<file path="src/rtl/seq_det_pkg.sv">
// Shared types and constants for the sequence-detector stage.
// Holds the serializer FSM state type and the default word width that the
// serializer and the detector-side benches both build against.
package seq_det_pkg;

  // Default data bits per word for the serializer feeding the detector.
  localparam int SEQ_DET_WIDTH = 8;

  // Serializer FSM states. SER_PARITY is only reachable when the parity
  // option is compiled in.
  typedef enum logic [1:0] {
    SER_IDLE   = 2'd0,
    SER_SHIFT  = 2'd1,
    SER_PARITY = 2'd2
  } ser_state_t;

endpackage

</file>
<file path="src/rtl/seq_bit_serializer.sv">
// Parallel-to-serial front end: hold register + shift register, streams
// WIDTH-bit words one bit per clk onto ser_bit with no bubble between words.
// Ports: clk/rst (async, active-high); in_data/in_valid/in_ready handshake
//   (in_ready = hold empty, registered only); ser_bit/ser_valid serial output;
//   word_done pulses with a word's last bit; busy = hold full or shifting.
// Config: define SER_PARITY_EN to append one even-parity bit per word
//   (word_done then moves to the parity bit).
// Latency: first bit 2 clk after the accept cycle when idle.
module seq_bit_serializer
  import seq_det_pkg::*;
#(
  parameter int WIDTH     = SEQ_DET_WIDTH,
  parameter bit MSB_FIRST = 1'b1
) (
  input  logic             clk,
  input  logic             rst,
  input  logic [WIDTH-1:0] in_data,
  input  logic             in_valid,
  output logic             in_ready,
  output logic             ser_bit,
  output logic             ser_valid,
  output logic             word_done,
  output logic             busy
);

  localparam int CNT_W = $clog2(WIDTH + 1);
  localparam logic [CNT_W-1:0] LAST_CNT = CNT_W'(WIDTH - 1);

  ser_state_t       state_q, state_d;
  logic [WIDTH-1:0] hold_q, hold_d;
  logic             hold_full_q, hold_full_d;
  logic [WIDTH-1:0] shreg_q, shreg_d;
  logic [CNT_W-1:0] bit_cnt_q, bit_cnt_d;
  logic             ser_bit_q, ser_bit_d;
`ifdef SER_PARITY_EN
  logic             par_q, par_d;
`endif

  logic last_data;  // final data bit is on ser_bit
  logic word_end;   // final bit of the word (data or parity) is on ser_bit
  logic load;
  logic accept;
  logic nxt_bit;

  always_comb begin
    last_data = (state_q == SER_SHIFT) && (bit_cnt_q == LAST_CNT);
`ifdef SER_PARITY_EN
    word_end  = (state_q == SER_PARITY);
`else
    word_end  = last_data;
`endif
    // Reload either into an idle shifter or straight behind the final bit,
    // which is what keeps queued words contiguous.
    load   = hold_full_q && ((state_q == SER_IDLE) || word_end);
    // Accept only depends on registered hold_full, so it can never coincide
    // with a load on the same edge.
    accept = in_valid && !hold_full_q;
  end

  always_comb begin
    state_d     = state_q;
    hold_d      = hold_q;
    hold_full_d = hold_full_q;
    shreg_d     = shreg_q;
    bit_cnt_d   = bit_cnt_q;
    ser_bit_d   = 1'b0;
    nxt_bit     = 1'b0;
`ifdef SER_PARITY_EN
    par_d       = par_q;
`endif

    // shreg keeps the bit currently on ser_bit at its head; each shift
    // exposes the next one, which is registered into ser_bit_q.
    if (MSB_FIRST) begin
      nxt_bit = shreg_q[WIDTH-2];
    end else begin
      nxt_bit = shreg_q[1];
    end

    case (state_q)
      SER_IDLE: begin
        state_d = SER_IDLE;
      end
      SER_SHIFT: begin
        if (MSB_FIRST) begin
          shreg_d = {shreg_q[WIDTH-2:0], 1'b0};
        end else begin
          shreg_d = {1'b0, shreg_q[WIDTH-1:1]};
        end
        if (bit_cnt_q == LAST_CNT) begin
`ifdef SER_PARITY_EN
          state_d   = SER_PARITY;
          ser_bit_d = par_q;
`else
          state_d   = SER_IDLE;
`endif
        end else begin
          bit_cnt_d = bit_cnt_q + 1'b1;
          ser_bit_d = nxt_bit;
        end
      end
      SER_PARITY: begin
        state_d = SER_IDLE;
      end
      default: begin
        state_d = SER_IDLE;
      end
    endcase

    // Load overrides the end-of-word transition above.
    if (load) begin
      state_d     = SER_SHIFT;
      shreg_d     = hold_q;
      bit_cnt_d   = '0;
      hold_full_d = 1'b0;
      ser_bit_d   = MSB_FIRST ? hold_q[WIDTH-1] : hold_q[0];
`ifdef SER_PARITY_EN
      par_d       = ^hold_q;
`endif
    end

    if (accept) begin
      hold_d      = in_data;
      hold_full_d = 1'b1;
    end
  end

  always_ff @(posedge clk or posedge rst) begin
    if (rst) begin
      state_q     <= SER_IDLE;
      hold_q      <= '0;
      hold_full_q <= 1'b0;
      shreg_q     <= '0;
      bit_cnt_q   <= '0;
      ser_bit_q   <= 1'b0;
`ifdef SER_PARITY_EN
      par_q       <= 1'b0;
`endif
    end else begin
      state_q     <= state_d;
      hold_q      <= hold_d;
      hold_full_q <= hold_full_d;
      shreg_q     <= shreg_d;
      bit_cnt_q   <= bit_cnt_d;
      ser_bit_q   <= ser_bit_d;
`ifdef SER_PARITY_EN
      par_q       <= par_d;
`endif
    end
  end

  assign in_ready  = !hold_full_q;
  assign ser_bit   = ser_bit_q;
  assign ser_valid = (state_q != SER_IDLE);
  assign word_done = word_end;
  assign busy      = hold_full_q | (state_q != SER_IDLE);

endmodule
</file>
<file path="config.mk">
export PLATFORM = asap7
export DESIGN_NAME = seq_bit_serializer
export DESIGN_NICKNAME = d
export VERILOG_FILES = /design/src/rtl/seq_det_pkg.sv /design/src/rtl/seq_bit_serializer.sv
export SDC_FILE = /design/constraint.sdc
export NUM_CORES = 1
export LEC_CHECK = 0
export BUFFER_PORTS_ARGS = -buffer_cell BUFx4_ASAP7_75t_R
export CORE_MARGIN = 1.5
export CORE_UTILIZATION = 55
export CORNER = WC
export CTS_CLUSTER_DIAMETER = 5
export DETAILED_ROUTE_END_ITERATION = 16
export GPL_TIMING_DRIVEN = 0
export PLACE_DENSITY_LB_ADDON = 0.08
export RECOVER_POWER = 25
export SLEW_MARGIN = 20
export SYNTH_ARGS = -nofsm -noshare
export SYNTH_HDL_FRONTEND = slang
export SYNTH_SLANG_ARGS = --single-unit
</file>
<file path="constraint.sdc">
# times in ps, capacitances in fF
create_clock -name clk -period 450 [get_ports clk]
set_clock_uncertainty 5 [all_clocks]
set_input_delay 135 -clock clk [delete_from_list [all_inputs] [get_ports clk]]
set_output_delay 135 -clock clk [all_outputs]
set_load 2 [all_outputs]
</file>
<file path="asap7_excerpts/config.mk">
# Some lines of asap7/config.mk
# A value set with ?= is a default, which the design's own settings replace.
export DONT_USE_CELLS          = *x1p*_ASAP7* *xp*_ASAP7*
export DONT_USE_CELLS          += SDF* ICG*
export IO_PLACER_H             ?= M4
export IO_PLACER_V             ?= M5
export PLACE_DENSITY ?= 0.60
export MIN_ROUTING_LAYER       ?= M2
export MIN_CLK_ROUTING_LAYER   ?= M4
export MAX_ROUTING_LAYER       ?= M7
</file>
<file path="asap7_excerpts/tech.lef">
# Some lines of asap7/lef/asap7_tech_1x_201209.lef
LAYER M2
  TYPE ROUTING ;
  DIRECTION HORIZONTAL ;
  WIDTH 0.018 ;
  PITCH 0.045 0.036 ;
END M2
LAYER M3
  TYPE ROUTING ;
  DIRECTION VERTICAL ;
  PITCH 0.036 ;
  WIDTH 0.018 ;
END M3
LAYER M4
  TYPE ROUTING ;
  DIRECTION HORIZONTAL ;
  PITCH 0.048 ;
  WIDTH 0.024 ;
END M4
LAYER M5
  TYPE ROUTING ;
  DIRECTION VERTICAL ;
  PITCH 0.048 ;
  WIDTH 0.024 ;
END M5
LAYER M6
  TYPE ROUTING ;
  DIRECTION HORIZONTAL ;
  PITCH 0.064 ;
  WIDTH 0.032 ;
END M6
LAYER M7
  TYPE ROUTING ;
  DIRECTION VERTICAL ;
  PITCH 0.064 ;
  WIDTH 0.032 ;
  TYPE ROUTING ;
  DIRECTION VERTICAL ;
END M7
# Some lines of asap7/lef/asap7sc7p5t_28_R_1x_220121a.lef
SITE asap7sc7p5t
  CLASS CORE ;
  SIZE 0.054 BY 0.270 ;
END asap7sc7p5t
</file>
<file path="asap7_excerpts/setRC.tcl">
# Some lines of asap7/setRC.tcl
# kohm/um and fF/um, for estimates until the routed wires are extracted.
set_layer_rc -layer M2 -resistance 4.62311E-02 -capacitance 1.84542E-01
set_layer_rc -layer M3 -resistance 3.63251E-02 -capacitance 1.53955E-01
set_layer_rc -layer M4 -resistance 2.03083E-02 -capacitance 1.89434E-01
set_layer_rc -layer M5 -resistance 1.93005E-02 -capacitance 1.71593E-01
set_layer_rc -layer M6 -resistance 1.18619E-02 -capacitance 1.76146E-01
set_layer_rc -layer M7 -resistance 1.25311E-02 -capacitance 1.47030E-01
set_wire_rc -signal -resistance 3.23151E-02 -capacitance 1.73323E-01
set_wire_rc -clock -resistance 5.13971E-02 -capacitance 1.44549E-01
</file>
<file path="asap7_excerpts/cells.lib">
/* An excerpt, not the whole library; the values are those that the flow read. It holds, for a
   selection of cell families, the type with the most instances after synthesis (run 1). It also
   covers part of the worst setup path after layout (run 1). Delay tables are given for some arcs of
   that path, cut to the rows and columns near its slews and loads. Further tables are examples,
   with their first few index points only. Units and nominal conditions, the same in each file, are
   given once. Everything else is left out. */
/* asap7/lib/NLDM/asap7sc7p5t_AO_RVT_SS_nldm_211120.lib.gz */
library (asap7sc7p5t_AO_RVT_SS_nldm_211120) {
  delay_model : table_lookup;
  capacitive_load_unit (1,ff);
  leakage_power_unit : "1pW";
  time_unit : "1ps";
  voltage_unit : "1V";
  nom_temperature : 100;
  nom_voltage : 0.63;
  operating_conditions (PVT_0P63V_100C) {
    process : 1;
    temperature : 100;
    voltage : 0.63;
  }
  cell (AO221x2_ASAP7_75t_R) {
    area : 0.16038;
    leakage_power () {
      value : 2148.93;
    }
    pin (Y) {
      direction : output;
      function : "(A1 * A2) + (B1 * B2) + (C)";
    }
    pin (A1) {
      direction : input;
      capacitance : 0.436488;
    }
    pin (A2) {
      direction : input;
      capacitance : 0.404571;
    }
    pin (B1) {
      direction : input;
      capacitance : 0.483565;
    }
    pin (B2) {
      direction : input;
      capacitance : 0.450588;
    }
    pin (C) {
      direction : input;
      capacitance : 0.447812;
    }
  }
}
/* asap7/lib/NLDM/asap7sc7p5t_INVBUF_RVT_SS_nldm_220122.lib.gz */
library (asap7sc7p5t_INVBUF_RVT_SS_nldm_211120) {
  lu_table_template (delay_template_7x7_x1) {
    variable_1 : input_net_transition;
    variable_2 : total_output_net_capacitance;
  }
  cell (BUFx6f_ASAP7_75t_R) {
    area : 0.1458;
    pin (Y) {
      direction : output;
      function : "A";
      timing () {
        related_pin : "A";
        timing_sense : positive_unate;
        timing_type : combinational;
        cell_rise (delay_template_7x7_x1) {
          index_1 ("20, 40");
          index_2 ("2.88, 5.76");
          values ( \
            "26.0903, 29.8465", \
            "32.6793, 36.4116" \
          );
        }
      }
    }
    pin (A) {
      direction : input;
      capacitance : 1.11924;
    }
  }
  cell (INVx1_ASAP7_75t_R) {
    area : 0.04374;
    leakage_power () {
      value : 707.158;
    }
    pin (Y) {
      direction : output;
      function : "!A";
      timing () {
        related_pin : "A";
        timing_sense : negative_unate;
        timing_type : combinational;
        cell_rise (delay_template_7x7_x1) {
          index_1 ("5, 10, 20, 40");
          index_2 ("0.72, 1.44");
          values ( \
            "9.93603, 14.6233", \
            "11.7055, 16.4251", \
            "15.21, 20.0288", \
            "20.1677, 26.8262" \
          );
        }
      }
    }
    pin (A) {
      direction : input;
      capacitance : 0.578766;
    }
  }
}
/* asap7/lib/NLDM/asap7sc7p5t_OA_RVT_SS_nldm_211120.lib.gz */
library (asap7sc7p5t_OA_RVT_SS_nldm_211120) {
  cell (OA21x2_ASAP7_75t_R) {
    area : 0.10206;
    leakage_power () {
      value : 2495.68;
    }
    pin (Y) {
      direction : output;
      function : "(A1 * B) + (A2 * B)";
    }
    pin (A1) {
      direction : input;
      capacitance : 0.513005;
    }
    pin (A2) {
      direction : input;
      capacitance : 0.542924;
    }
    pin (B) {
      direction : input;
      capacitance : 0.531608;
    }
  }
}
/* asap7/lib/NLDM/asap7sc7p5t_SEQ_RVT_SS_nldm_220123.lib */
library (asap7sc7p5t_SEQ_RVT_SS_nldm_220123) {
  lu_table_template (delay_template_7x7) {
    variable_1 : input_net_transition;
    variable_2 : total_output_net_capacitance;
  }
  power_lut_template (passive_power_template_7x1) {
    variable_1 : input_transition_time;
  }
  cell (DFFASRHQNx1_ASAP7_75t_R) {
    area : 0.37908;
    leakage_power () {
      value : 4004.39;
    }
    pin (QN) {
      direction : output;
      function : "IQN";
      timing () {
        related_pin : "CLK";
        timing_sense : non_unate;
        timing_type : rising_edge;
        cell_fall (delay_template_7x7) {
          index_1 ("40, 80");
          index_2 ("1.44, 2.88");
          values ( \
            "102.134, 116.347", \
            "113.186, 127.4" \
          );
        }
      }
    }
    pin (CLK) {
      direction : input;
      capacitance : 0.433982;
      internal_power () {
        when : "(!D * !RESETN * !SETN * !QN)";
        rise_power (passive_power_template_7x1) {
          index_1 ("5, 10");
          values ( \
            "0.212268, 0.210696" \
          );
        }
      }
    }
    pin (D) {
      direction : input;
      capacitance : 0.527811;
    }
    pin (RESETN) {
      direction : input;
      capacitance : 0.704025;
    }
    pin (SETN) {
      direction : input;
      capacitance : 1.02641;
    }
    ff (IQN,IQNN) {
      clear : "!SETN";
      clocked_on : "CLK";
      next_state : "!D";
      preset : "!RESETN";
    }
  }
}
/* asap7/lib/NLDM/asap7sc7p5t_SIMPLE_RVT_SS_nldm_211120.lib.gz */
library (asap7sc7p5t_SIMPLE_RVT_SS_nldm_211120) {
  lu_table_template (delay_template_7x7_x1) {
    variable_1 : input_net_transition;
    variable_2 : total_output_net_capacitance;
  }
  cell (NAND2x1_ASAP7_75t_R) {
    area : 0.08748;
    leakage_power () {
      value : 1019.9;
    }
    pin (Y) {
      direction : output;
      function : "(!A) + (!B)";
    }
    pin (A) {
      direction : input;
      capacitance : 0.924899;
    }
    pin (B) {
      direction : input;
      capacitance : 0.924444;
    }
  }
  cell (OR3x1_ASAP7_75t_R) {
    area : 0.08748;
    pin (Y) {
      direction : output;
      function : "(A) + (B) + (C)";
      timing () {
        related_pin : "A";
        timing_sense : positive_unate;
        timing_type : combinational;
        cell_fall (delay_template_7x7_x1) {
          index_1 ("10, 20, 40");
          index_2 ("0.72, 1.44, 2.88");
          values ( \
            "41.0128, 46.5391, 55.5728", \
            "43.2267, 48.7517, 57.772", \
            "48.7704, 54.2611, 63.2867" \
          );
        }
      }
    }
    pin (A) {
      direction : input;
      capacitance : 0.549179;
    }
    pin (B) {
      direction : input;
      capacitance : 0.510903;
    }
    pin (C) {
      direction : input;
      capacitance : 0.511424;
    }
  }
  cell (OR3x2_ASAP7_75t_R) {
    area : 0.10206;
    pin (Y) {
      direction : output;
      function : "(A) + (B) + (C)";
      timing () {
        related_pin : "C";
        timing_sense : positive_unate;
        timing_type : combinational;
        cell_fall (delay_template_7x7_x1) {
          index_1 ("40, 80");
          index_2 ("1.44, 2.88");
          values ( \
            "61.0422, 67.4627", \
            "67.6823, 74.1818" \
          );
        }
      }
    }
    pin (A) {
      direction : input;
      capacitance : 0.54974;
    }
    pin (B) {
      direction : input;
      capacitance : 0.50876;
    }
    pin (C) {
      direction : input;
      capacitance : 0.538296;
    }
  }
}
</file>
Word level (Yosys, flattened, before mapping):

Index checks and enable logic that the tools add are counted.
W data, S select, Z words.

* add/subtract/negate cells: 1
* equality and inequality tests: 4
* mux-type cells: 13
* bitwise gates (word level): 1
* reduce and logical (&&, ||, !) cells: 10

Operators by type and width (count)
* $mux W7: 2
* $mux W4: 3
* $mux W2: 3
* $reduce_bool A2 Y1: 3
* $mux W1: 5
* $add A4 B1 Y4 const B: 1
* $eq A4 B3 Y1 const B: 1
* $logic_and A1 B1 Y1: 3
* $ne A3 B2 Y1 const B: 1
* $eq A2 B1 Y1 const B: 1
* $logic_not A2 Y1: 1
* $ne A2 B2 Y1 const B: 1
* $reduce_and A2 Y1: 1
* $logic_not A1 Y1: 1
* $logic_or A1 B1 Y1: 1
* $or A1 B1 Y1: 1

* register bits: 23
* input port bits: 11
* output and inout bits: 5
* word-level logic and storage cells: 35

Logic depth before layout (Yosys ltp):

Gate-level depths: netlist (run 1).

* depth in word-level cells: 6
* gate-level depth with buffers: 5
* gate-level depth less buffers: 4

Worst setup path before layout (run 1):

No wires, ideal clock.

* path kind: register to output
* from: register bit_cnt_q[0]
* to: output word_done
* arrival: 253.1 ps
* data required time: 310.0 ps
* path slack: 56.9 ps
* cell stages (with the launch flop): 5
* buffers on the path: 1
* path through: DFFASRHQNx1 > BUFx6f > OR3x2 > OR3x1 > INVx1

* word-level cells in the longest chain between the ends: 2

RTL lines
* start: declaration: line seq_bit_serializer.sv:33 `logic [CNT_W-1:0] bit_cnt_q, bit_cnt_d;`
* start signal: assignment: line seq_bit_serializer.sv:144 `bit_cnt_q <= bit_cnt_d;`
* $eq A4 B3 Y1: line seq_bit_serializer.sv:46 `last_data = (state_q == SER_SHIFT) && (bit_cnt_q == LAST_CNT);`
* $logic_and A1 B1 Y1: line seq_bit_serializer.sv:46
* end: declaration: line seq_bit_serializer.sv:22 `output logic word_done,`

Every way passes these cells.

Worst setup path after layout (run 1):

* from: register bit_cnt_q[2]
* to: output word_done

Same word-level chain as after synthesis.

The excerpt's cells in the synthesized netlist (run 1):

Instances and area
* DFFASRHQNx1: count 22, area of all instances 8.340 µm²
* INVx1: count 17, area of all instances 0.744 µm²
* NAND2x1: count 15, area of all instances 1.312 µm²
* OA21x2: count 9, area of all instances 0.919 µm²
* AO221x2: count 6, area of all instances 0.962 µm²
* OR3x1: count 2, area of all instances 0.175 µm²
* BUFx6f: count 1, area of all instances 0.146 µm²
* OR3x2: count 1, area of all instances 0.102 µm²
* types not in the excerpt (14): count 29, area of all instances 3.208 µm²
* total: count 102, area of all instances 15.907 µm²

Worst setup path after layout (run 1), arc by arc:

With extracted wires. A load is pins plus wire; the timer also models wire resistance, so a delay can differ from the table's value at that load.

* path kind: register to output
* launch clock arrival: 69.3 ps

Arcs
* DFFASRHQNx1: timing arc CLK to QN, edges rise to fall, wire delay to the input 0.0 ps, input transition 55.4 ps, load capacitance 2.40 fF, arc delay 115.8 ps, output arrival 185.1 ps
* OR3x2: timing arc C to Y, edges fall to fall, wire delay to the input 0.2 ps, input transition 55.7 ps, load capacitance 1.34 fF, arc delay 63.2 ps, output arrival 248.4 ps
* OR3x1: timing arc A to Y, edges fall to fall, wire delay to the input 0.1 ps, input transition 22.6 ps, load capacitance 0.65 fF, arc delay 43.4 ps, output arrival 291.9 ps
* INVx1: timing arc A to Y, edges fall to rise, wire delay to the input 0.0 ps, input transition 17.9 ps, load capacitance 1.14 fF, arc delay 17.3 ps, output arrival 309.2 ps
* BUFx6f: timing arc A to Y, edges rise to rise, wire delay to the input 0.1 ps, input transition 21.8 ps, load capacitance 2.13 fF, arc delay 25.7 ps, output arrival 335.0 ps

* arrival: 335.2 ps
* data required time: 310.0 ps
* path slack: -25.2 ps

==> results of run 1 <==
==> metal layers <==
layer	GRT usage, %	routed length, um
M7	0	0
M3	10.2	128
M2	10.5	95
M5	1.92	11
M6	0	0
M4	1.71	19
==> worst paths after layout <==
path / slack [ps] / cells after the start / end
worst max-delay path: -25 / 4 / word_done
worst max register to register: 61 / 4 / hold_q[4]$_DFFE_PP0P_
worst min register to register: 74 / 1 / ser_bit$_DFF_PP0_
min in group asynchronous: 132 / 2 / bit_cnt_q[2]$_DFFE_PP0P_
max in group asynchronous: 248 / 2 / bit_cnt_q[0]$_DFFE_PP0P_
worst min-delay path: 74 / 1 / ser_bit$_DFF_PP0_
==> cells in the mapped netlist <==
| master | number |
|---|---|
| DFFASRHQNx1 | 22 |
| INVx1 | 17 |
| NAND2x1 | 15 |
| OA21x2 | 9 |
| AO221x2 | 6 |
| OAI21x1 | 6 |
| BUFx2 | 5 |
| OAI22x1 | 4 |
| AO32x1 | 3 |
| OA211x2 | 2 |
| OR3x1 | 2 |
| AOI21x1 | 1 |
| BUFx3 | 1 |
| BUFx6f | 1 |
| INVx3 | 1 |
| NAND2x2 | 1 |
| NOR2x1 | 1 |
| NOR2x2 | 1 |
| OR3x2 | 1 |
| OR4x2 | 1 |
| TIEHIx1 | 1 |
| XOR2x2 | 1 |
==> placed cells by master, fill, tap and decap left out <==
cell type    instances
INVx3                2
OAI22x1              4
OA211x2              2
BUFx3                1
INVx1               17
XOR2x2               1
NAND2x1             15
BUFx4               14
AO221x2              6
BUFx2               14
NOR2x1               1
AOI21x1              1
BUFx6f               1
OA21x2               9
OR3x2                1
DFFASRHQNx1         22
OR4x2                1
AO32x1               3
OR3x1                2
NOR2x2               1
TIEHIx1             22
NAND2x2              1
OAI21x1              6
==> layout make-up <==
class                           instances  area, um2
Timing Repair Buffer                   21       2.01
Tap cell                               38       1.11
Multi-Input combinational cell         54       6.11
Tie cell                               22      0.962
Clock inverter                          1     0.0729
Fill cell                             158       7.33
Buffer                                  6      0.452
Inverter                               18      0.816
Clock buffer                            3      0.219
Sequential cell                        22       8.34
==> state kept, by name, indices dropped and copies added (netlist names) <==
name         flops
shreg_q          7
ser_bit          1
hold_q           8
state_q          1
hold_full_q      1
bit_cnt_q        4
==> timing repair <==
| action | CTS | global route |
|---|---|---|
| setup endpoints to repair | 2 | 1 |
| gates resized for setup | 2 | 0 |
| setup buffers | 5 | 1 |
| pin swaps | 3 | 0 |
==> critical path, stage by stage, from the launching register on <==
cell and delay [ps]:
DFFASRHQNx1 116, OR3x2 63, OR3x1 43, INVx1 17, BUFx6f 26
==> power groups by stage <==
stage,registers [W],clock network (W),logic [W]
floorplan,0.0000964,0,0.000106
detailed placement,0.0000980,0,0.000126
finish,0.0000940,0.0000196,0.000133
global route,0.0000959,0.0000212,0.000140
CTS,0.0000943,0.0000199,0.000135
global placement,0.0000976,0,0.000124
==> through the flow <==
stage                     setup TNS, ps  cell area [um2]  worst slack [ps]  hold WS (ps)
after detailed placement              0             19.5              21.1          80.5
after global placement                0             19.5              26.5          77.7
after floorplan                       0             16.8              56.9          73.1
after CTS                         -43.0             20.2             -43.0          77.5
after global routing              -37.9             20.1             -37.9          79.5
final                             -25.2             20.1             -25.2          74.0
==> cells by family (layout without fill, tap and decap cells) <==
family / Yosys count / count (layout) / synth area share (%)
simple gates: 22 / 22 / 13.1
other cells: 1 / 22 / 0.275
flops: 22 / 22 / 52.4
compound gates: 31 / 31 / 24.3
xor+xnor: 1 / 1 / 1.01
buf+inv: 25 / 49 / 8.89
==> impl_metrics.tcl, run 1 <==
set metrics [dict create \
    crit_arrival_ps 335 \
    yosysSeqAreaShare_pct 52.4 \
    syn_area_um2 15.9 \
    portBuffers 15 \
    dr.pass1.iters 2 \
    postCtsHoldBufs 0 \
    p_clk_share_pct 8.0 \
    fin_crit_ps 475 \
    cp_max_fo 3 \
    clkTransAtPathRegs_ps 55 \
    final_cell_count_no_fill 185 \
    gp_congestion 0.478 \
    dr.first_iter.drc_count 18 \
    crit_path_start "bit_cnt_q[2]$_DFFE_PP0P_" \
    hold_path.class "reg2reg" \
    grt_pass1_vias 1056 \
    yosys.cell_types.count 22 \
    gr-total-overflow 0 \
    p_int_w 0.000154 \
    power.density_mw_per_mm2 12300 \
    finalPower_w 0.000247 \
    dp.cells 176 \
    core_um2 27.4 \
    grt_pass1_wl_um 451 \
    fin_crit_sh_pct 106 \
    row_count 19 \
    synth_cells 102 \
    rsz0062_at_grt "yes" \
    cts_root_buffer "BUFx2" \
    vdd_drop_max_mv 5.38 \
    cts_buffers 3 \
    p_sw_share_pct 37.5 \
    synth_top_area_share_pct 52.4 \
    drt-total-wl_um 254 \
    wl_per_cell_um 1.37 \
    die-height_um 8.38 \
    drc_errors 0 \
    drive_gt1_share_pct 36.7 \
    synth_area_leaders "DFFASRHQNx1 52%, NAND2x1 8.2%, AO221x2 6.0%" \
    hp-start "shreg_q[6]$_DFFE_PP0P_" \
    slew_headroom_pct 14.3 \
    cts_tree "done" \
    ant_nets 0 \
    hpwlAfterDp_um 194 \
    grt_max_degree 23 \
    viasPerCell 5.56 \
    htreeDepth 1 \
    dieArea_um2 70.2 \
    ioPinCount 16 \
    power_frac_comb_pct 53.9 \
    maxCapViolCount 0 \
    fmax_mhz 2100 \
    crit_path_end_kind "output pin" \
    final_net_count 159 \
    seqPwrFrac_pct 38.1 \
    synth-seq-cells 22 \
    p_sw_w 0.0000925 \
    p_leak_nw 177 \
    die_x_um 8.38 \
    fin_util_pct 73.3 \
    clkSinkCount 22 \
    finalHoldViolCount 0 \
    clk_latency_ps 71 \
    clk_path_buf_depth 2 \
    grt_usage_pct 4.98 \
    crit_type "reg2out" \
    reg2reg_from "hold_full_q$_DFFE_PP0P_" \
    status "finished with violations" \
    setup_slack_ps -25.2 \
    ys_warn_count 1 \
    violations "negative setup slack" \
    syn_to_final_growth_pct 26.3 \
    tightestPinTransition_ps 274 \
    initial_core_util_pct 58.0 \
    required_ps 310 \
    cp-start-kind "flop" \
    final-setup-viol-count 1 \
    yosys.area.top_type "DFFASRHQNx1" \
    vias 1029 \
    antenna_cells 0 \
    drv_slew 0 \
    syn_avg_cell_area_um2 0.156 \
]
Note: power is estimated with default switching activity, not from simulation.
==> run 2, diff against run 1 <==
--- a/config.mk
+++ b/config.mk
@@ -5,6 +5,7 @@
 export SDC_FILE = /design/constraint.sdc
 export NUM_CORES = 1
 export LEC_CHECK = 0
+export ABC_AREA = 1
 export BUFFER_PORTS_ARGS = -buffer_cell BUFx4_ASAP7_75t_R
 export CORE_MARGIN = 1.5
 export CORE_UTILIZATION = 55
==> impl_metrics.tcl, run 2 <==
set metrics [dict create \
    status "complete, no violations" \
    die-height_um 8.51 \
    syn_to_final_growth_pct 29.0 \
    yosys.cell_types.count 22 \
    drc_errors 0 \
    p_leak_nw 208 \
    grt_pass1_wl_um 469 \
    synth-seq-cells 22 \
    viasPerCell 5.45 \
    gp_congestion 0.494 \
    yosysSeqAreaShare_pct 50.0 \
    yosys.area.top_type "DFFASRHQNx1" \
    netlist_top_cells_count "22 x DFFASRHQNx1, 17 x INVx1, 12 x AND3x1, 12 x AOI21x1, 11 x AO21x1" \
    clkSinkCount 22 \
    fillers 141 \
    regArea_um2 8.34 \
    grt_usage_pct 5.08 \
    clk_path_buf_depth 2 \
    fin_crit_ps 448 \
    final_cell_count_no_fill 199 \
    synth_top_area_share_pct 50.0 \
    hold_path.class "reg2reg" \
    final_cell_mix "22 x DFFASRHQNx1, 22 x TIEHIx1, 16 x INVx1, 14 x BUFx4, 13 x BUFx2" \
    syn_area_um2 16.7 \
    drt-total-wl_um 270 \
    portBuffers 15 \
    maxCapViolCount 0 \
    synth-async-reset-ratio_pct 100 \
    top_register "hold_q" \
    cts_root_buffer "BUFx2" \
    final-setup-viol-count 0 \
    die_x_um 8.51 \
    reg2reg_from "bit_cnt_q[0]$_DFFE_PP0P_" \
    dp.cells 186 \
    clk_latency_ps 70 \
    crit_type "reg2out" \
    hpwlAfterDp_um 201 \
    slew_headroom_pct 12.0 \
    multi_input_area_um2 6.91 \
    hp-start "shreg_q[6]$_DFFE_PP0P_" \
    cp_slowest_cell "DFFASRHQNx1" \
    fin_crit_sh_pct 99.6 \
    crit_path_end_kind "output pin" \
    dr.first_iter.drc_count 36 \
    syn_avg_cell_area_um2 0.149 \
    finalHoldViolCount 0 \
    cts_buffers 3 \
    ioPinCount 16 \
    dieArea_um2 72.4 \
    largestRegisters "hold_q: 8 flops, shreg_q: 7 flops, bit_cnt_q: 4 flops" \
    finalPower_w 0.000240 \
    ant_nets 0 \
    synthFlopType "DFFASRHQNx1" \
    grt_max_degree 23 \
    synth_area_leaders "DFFASRHQNx1 50%, AOI21x1 8.4%, AND3x1 6.3%" \
    clkTransAtPathRegs_ps 57 \
    initial_core_util_pct 59.6 \
    crit_path_start "bit_cnt_q[0]$_DFFE_PP0P_" \
    wl_per_cell_um 1.36 \
    synth_most_common_cell "DFFASRHQNx1" \
    path_cells "INVx3 -> NAND2x2 -> NOR2x2 -> AND2x4 -> BUFx6f" \
    grt_pass1_vias 1097 \
    dr.pass1.iters 3 \
    cp-start-kind "flop" \
    max_stage_delay_ps 116 \
    largest_reg_flops 8 \
    crit_arrival_ps 308 \
    rsz0062_at_grt "yes" \
    cts_tree "done" \
    power.density_mw_per_mm2 11200 \
    drive_gt1_share_pct 29.8 \
    ys_warn_count 1 \
    fmax_mhz 2230 \
    final_net_count 173 \
    gr-total-overflow 0 \
    drv_slew 0 \
    htreeDepth 1 \
    vias 1085 \
    cp_max_fo 3 \
    row_count 19 \
    vdd_drop_max_mv 7.77 \
    synth_cells 112 \
    tightestPinTransition_ps 282 \
    required_ps 310 \
    antenna_cells 0 \
    core_um2 28.0 \
]
-- run 2: layer usage --
layer  wire, um  GRT usage [%]
M7            0              0
M6            0              0
M5            8           1.85
M4           24           2.23
M3          135           10.3
M2          101           10.5
-- run 2: cell families after synthesis --
logic type             share of synthesized area (%)
and+or+nand+nor                                 21.4
DFF                                             50.0
AOI/OAI and AO/OA                               19.3
buffers and inverters                           9.00
other                                          0.262
-- run 2: critical path, delay by kind of cell (launching register included) --
family | cells | cell delay, ps
buffers and inverters | 2 | 47
DFF | 1 | 116
and+or+nand+nor | 3 | 74
-- run 2: final timing paths --
kind	depth (start not counted)	slack (ps)	to
max	5	2	word_done
min	1	76	ser_bit$_DFF_PP0_
max reg2reg	9	56	bit_cnt_q[0]$_DFFE_PP0P_
min reg2reg	1	76	ser_bit$_DFF_PP0_
max in group asynchronous	2	248	shreg_q[4]$_DFFE_PP0P_
min in group asynchronous	2	136	ser_bit$_DFF_PP0_
-- run 2: per-stage QoR --
step	cell area (um2)	setup WS, ps	util [%]	setup TNS, ps	hold slack [ps]
2_1_floorplan	17.6	68.6	-	0	74.2
3_3_place_gp	20.2	43.6	72.3	0	76.8
3_5_place_dp	20.3	41.7	72.4	0	78.2
4_1_cts	21.4	0.458	76.4	0	76.3
5_1_grt	21.5	-8.75	76.9	-8.75	78.3
6_report	21.5	1.89	76.9	0	76.3
-- run 2: repair_timing --
action | in CTS | in global routing
hold buffers | 0 | 0
endpoints found under the hold margin | 0 | 0
gates cloned | 0 | 0
setup buffers | 7 | 2
resized for setup | 6 | 0
pin swaps | 2 | 1
setup endpoints to repair | 2 | 1
-- run 2: area by class of cell --
cell class | instances | area share (%)
Sequential cell | 22 | 38.8
Multi-Input combinational cell | 63 | 32.1
Timing Repair Buffer | 24 | 10.4
Tap cell | 38 | 5.15
Inverter | 22 | 4.95
Tie cell | 22 | 4.47
Buffer | 4 | 2.37
Clock buffer | 4 | 1.83
-- run 2: power breakdown --
group	leakage (nW)	switching (W)	total, W	internal (W)
sequential	50.2	0.0000117	0.0000820	0.0000703
clock	6.13	0.0000133	0.0000245	0.0000112
combinational	152	0.0000723	0.000134	0.0000613
total	208	0.0000973	0.000240	0.000143
==> run 3, diff against run 2 <==
==> constraint.sdc (replaced) <==
# times in ps, capacitances in fF
create_clock -name clk -period 450 [get_ports clk]
set_clock_uncertainty 5 [all_clocks]
set_input_delay 45 -clock clk [delete_from_list [all_inputs] [get_ports clk]]
set_output_delay 45 -clock clk [all_outputs]
set_load 2 [all_outputs]
==> impl_metrics.tcl, run 3 (synthesis results as in run 2) <==
set metrics [dict create \
    drt-total-wl_um 254 \
    die-height_um 8.51 \
    gp_congestion 0.494 \
    clkTransAtPathRegs_ps 58 \
    dieArea_um2 72.4 \
    cts_buffers 3 \
    row_count 19 \
    final_net_count 166 \
    vias 1058 \
    gr-total-overflow 0 \
    largestRegisters "hold_q: 8 flops, shreg_q: 7 flops, bit_cnt_q: 4 flops" \
    htreeDepth 1 \
    tns_ps 0 \
    top_register "hold_q" \
    required_ps 400 \
    p_leak_nw 192 \
    grt_pass1_vias 1032 \
    dr_wl_m4_um 21 \
    dp.cells 186 \
    ant_nets 0 \
    hold_path.class "in2reg" \
    crit_buf_inv 3 \
    rsz0062_at_grt "no" \
    hpwlAfterDp_um 201 \
    wl_per_cell_um 1.32 \
    core_um2 28.0 \
    cp-start-kind "flop" \
    fin_crit_ps 405 \
    max_stage_delay_ps 105 \
    drive_gt1_share_pct 26.0 \
    drc_errors 0 \
    cp_max_fo 7 \
    clk_latency_ps 70 \
    final-setup-viol-count 0 \
    grt_pass1_wl_um 440 \
    status "complete, no violations" \
    fmax_mhz 2470 \
    fillers 146 \
    slew_headroom_pct 12.1 \
    cp_slowest_cell "DFFASRHQNx1" \
    postCtsSetupRepairBufs 0 \
    cp_top_family "buffers and inverters" \
    cts_resized 0 \
    vdd_drop_max_mv 7.79 \
    viasPerCell 5.51 \
    crit_type "reg2out" \
    finalInstanceArea_um2 20.8 \
    grt_max_degree 23 \
    ioPinCount 16 \
    dr.first_iter.drc_count 42 \
    tightestPinTransition_ps 281 \
    syn_to_final_growth_pct 24.6 \
    antenna_cells 0 \
    crit_path_end_kind "output pin" \
    dr.pass1.iters 3 \
    cts_tree "done" \
    die_x_um 8.51 \
    setup_slack_ps 45.0 \
    largest_reg_flops 8 \
    crit_arrival_ps 355 \
    maxCapViolCount 0 \
    path_cells "BUFx3 -> AND2x2 -> INVx1 -> BUFx4" \
    final_cell_count_no_fill 192 \
    power.density_mw_per_mm2 10900 \
    clkSinkCount 22 \
    initial_core_util_pct 59.6 \
    fin_util_pct 74.3 \
    grt_usage_pct 4.79 \
    fin_crit_sh_pct 90.0 \
    drv_slew 0 \
    final_cell_mix "22 x DFFASRHQNx1, 22 x TIEHIx1, 17 x INVx1, 15 x BUFx4" \
    portBuffers 15 \
    clk_path_buf_depth 2 \
    finalHoldViolCount 0 \
    dpl_cell_area_um2 20.3 \
    pre_cts_ws_ps 76.9 \
    wl_m3_um 126 \
    cts_root_buffer "BUFx2" \
    wl_m2_um 97 \
]
run 3: cell types whose count changed in the layout (fill, tap and decap cells not counted):
cell    before  now
AND2x2       2    4
AND2x4       2    0
BUFx2       13    6
BUFx3        0    1
BUFx4       14   15
BUFx6f       4    2
INVx1       16   17
INVx2        5    4
run 3: routing by layer:
| layer | vias up | global-route usage (%) | share of wire, % |
|---|---|---|---|
| M1 | 423 | - | - |
| M2 | 587 | 9.93 | 38 |
| M3 | 38 | 9.52 | 50 |
| M4 | 10 | 2.17 | 8.3 |
| M5 | 0 | 1.85 | 3.5 |
| M6 | 0 | 0 | 0 |
| M7 | - | 0 | 0 |
run 3: worst min-delay path, delay by kind of cell:
| kind | cells | cell delay (ps) |
|---|---|---|
| buf+inv | 1 | 33 |
| compound gates | 1 | 26 |
| simple gates | 1 | 23 |
run 3: final timing paths:
path	from	end	slack, ps	cells after the start
min in group asynchronous	rst	ser_bit$_DFF_PP0_	45	2
max reg2reg	bit_cnt_q[2]$_DFFE_PP0P_	bit_cnt_q[3]$_DFFE_PP0P_	79	5
min	in_data[5]	hold_q[5]$_DFFE_PP0P_	18	3
min reg2reg	shreg_q[6]$_DFFE_PP0P_	ser_bit$_DFF_PP0_	76	1
max	hold_full_q$_DFFE_PP0P_	busy	45	4
max in group asynchronous	rst	state_q[0]$_DFFE_PP0P_	338	2
run 3: final cells by class:
| type | instances | area [um2] | share of cell area (%) |
|---|---|---|---|
| clock buffers | 4 | 0.394 | 1.89 |
| flip-flops and latches | 22 | 8.34 | 40.1 |
| tie cells | 22 | 0.962 | 4.63 |
| repair buffers | 17 | 1.68 | 8.07 |
| plain buffers | 4 | 0.452 | 2.18 |
| inverters | 22 | 1.05 | 5.05 |
| well taps | 38 | 1.11 | 5.33 |
| multi-input cells | 63 | 6.79 | 32.7 |
run 3: stage by stage:
stage	total power (W)	hold WS [ps]
6_report	0.000227	18.3
5_1_grt	0.000236	13.6
4_1_cts	0.000227	0.104
3_5_place_dp	0.000204	78.2
3_3_place_gp	0.000202	76.8
2_1_floorplan	0.000184	50.6
run 3: what timing repair did:
item	4_1_cts	5_1_grt
endpoints found under the hold margin	0	2
hold buffers	0	2
endpoints found under the setup margin	0	0
run 3: power breakdown:
group	leakage (nW)	internal, W	switching [W]	total [W]
Combinational	135	0.0000515	0.0000671	0.000119
Clock	6.13	0.0000112	0.0000133	0.0000245
Sequential	50.2	0.0000703	0.0000129	0.0000832
Total	192	0.000133	0.0000933	0.000227
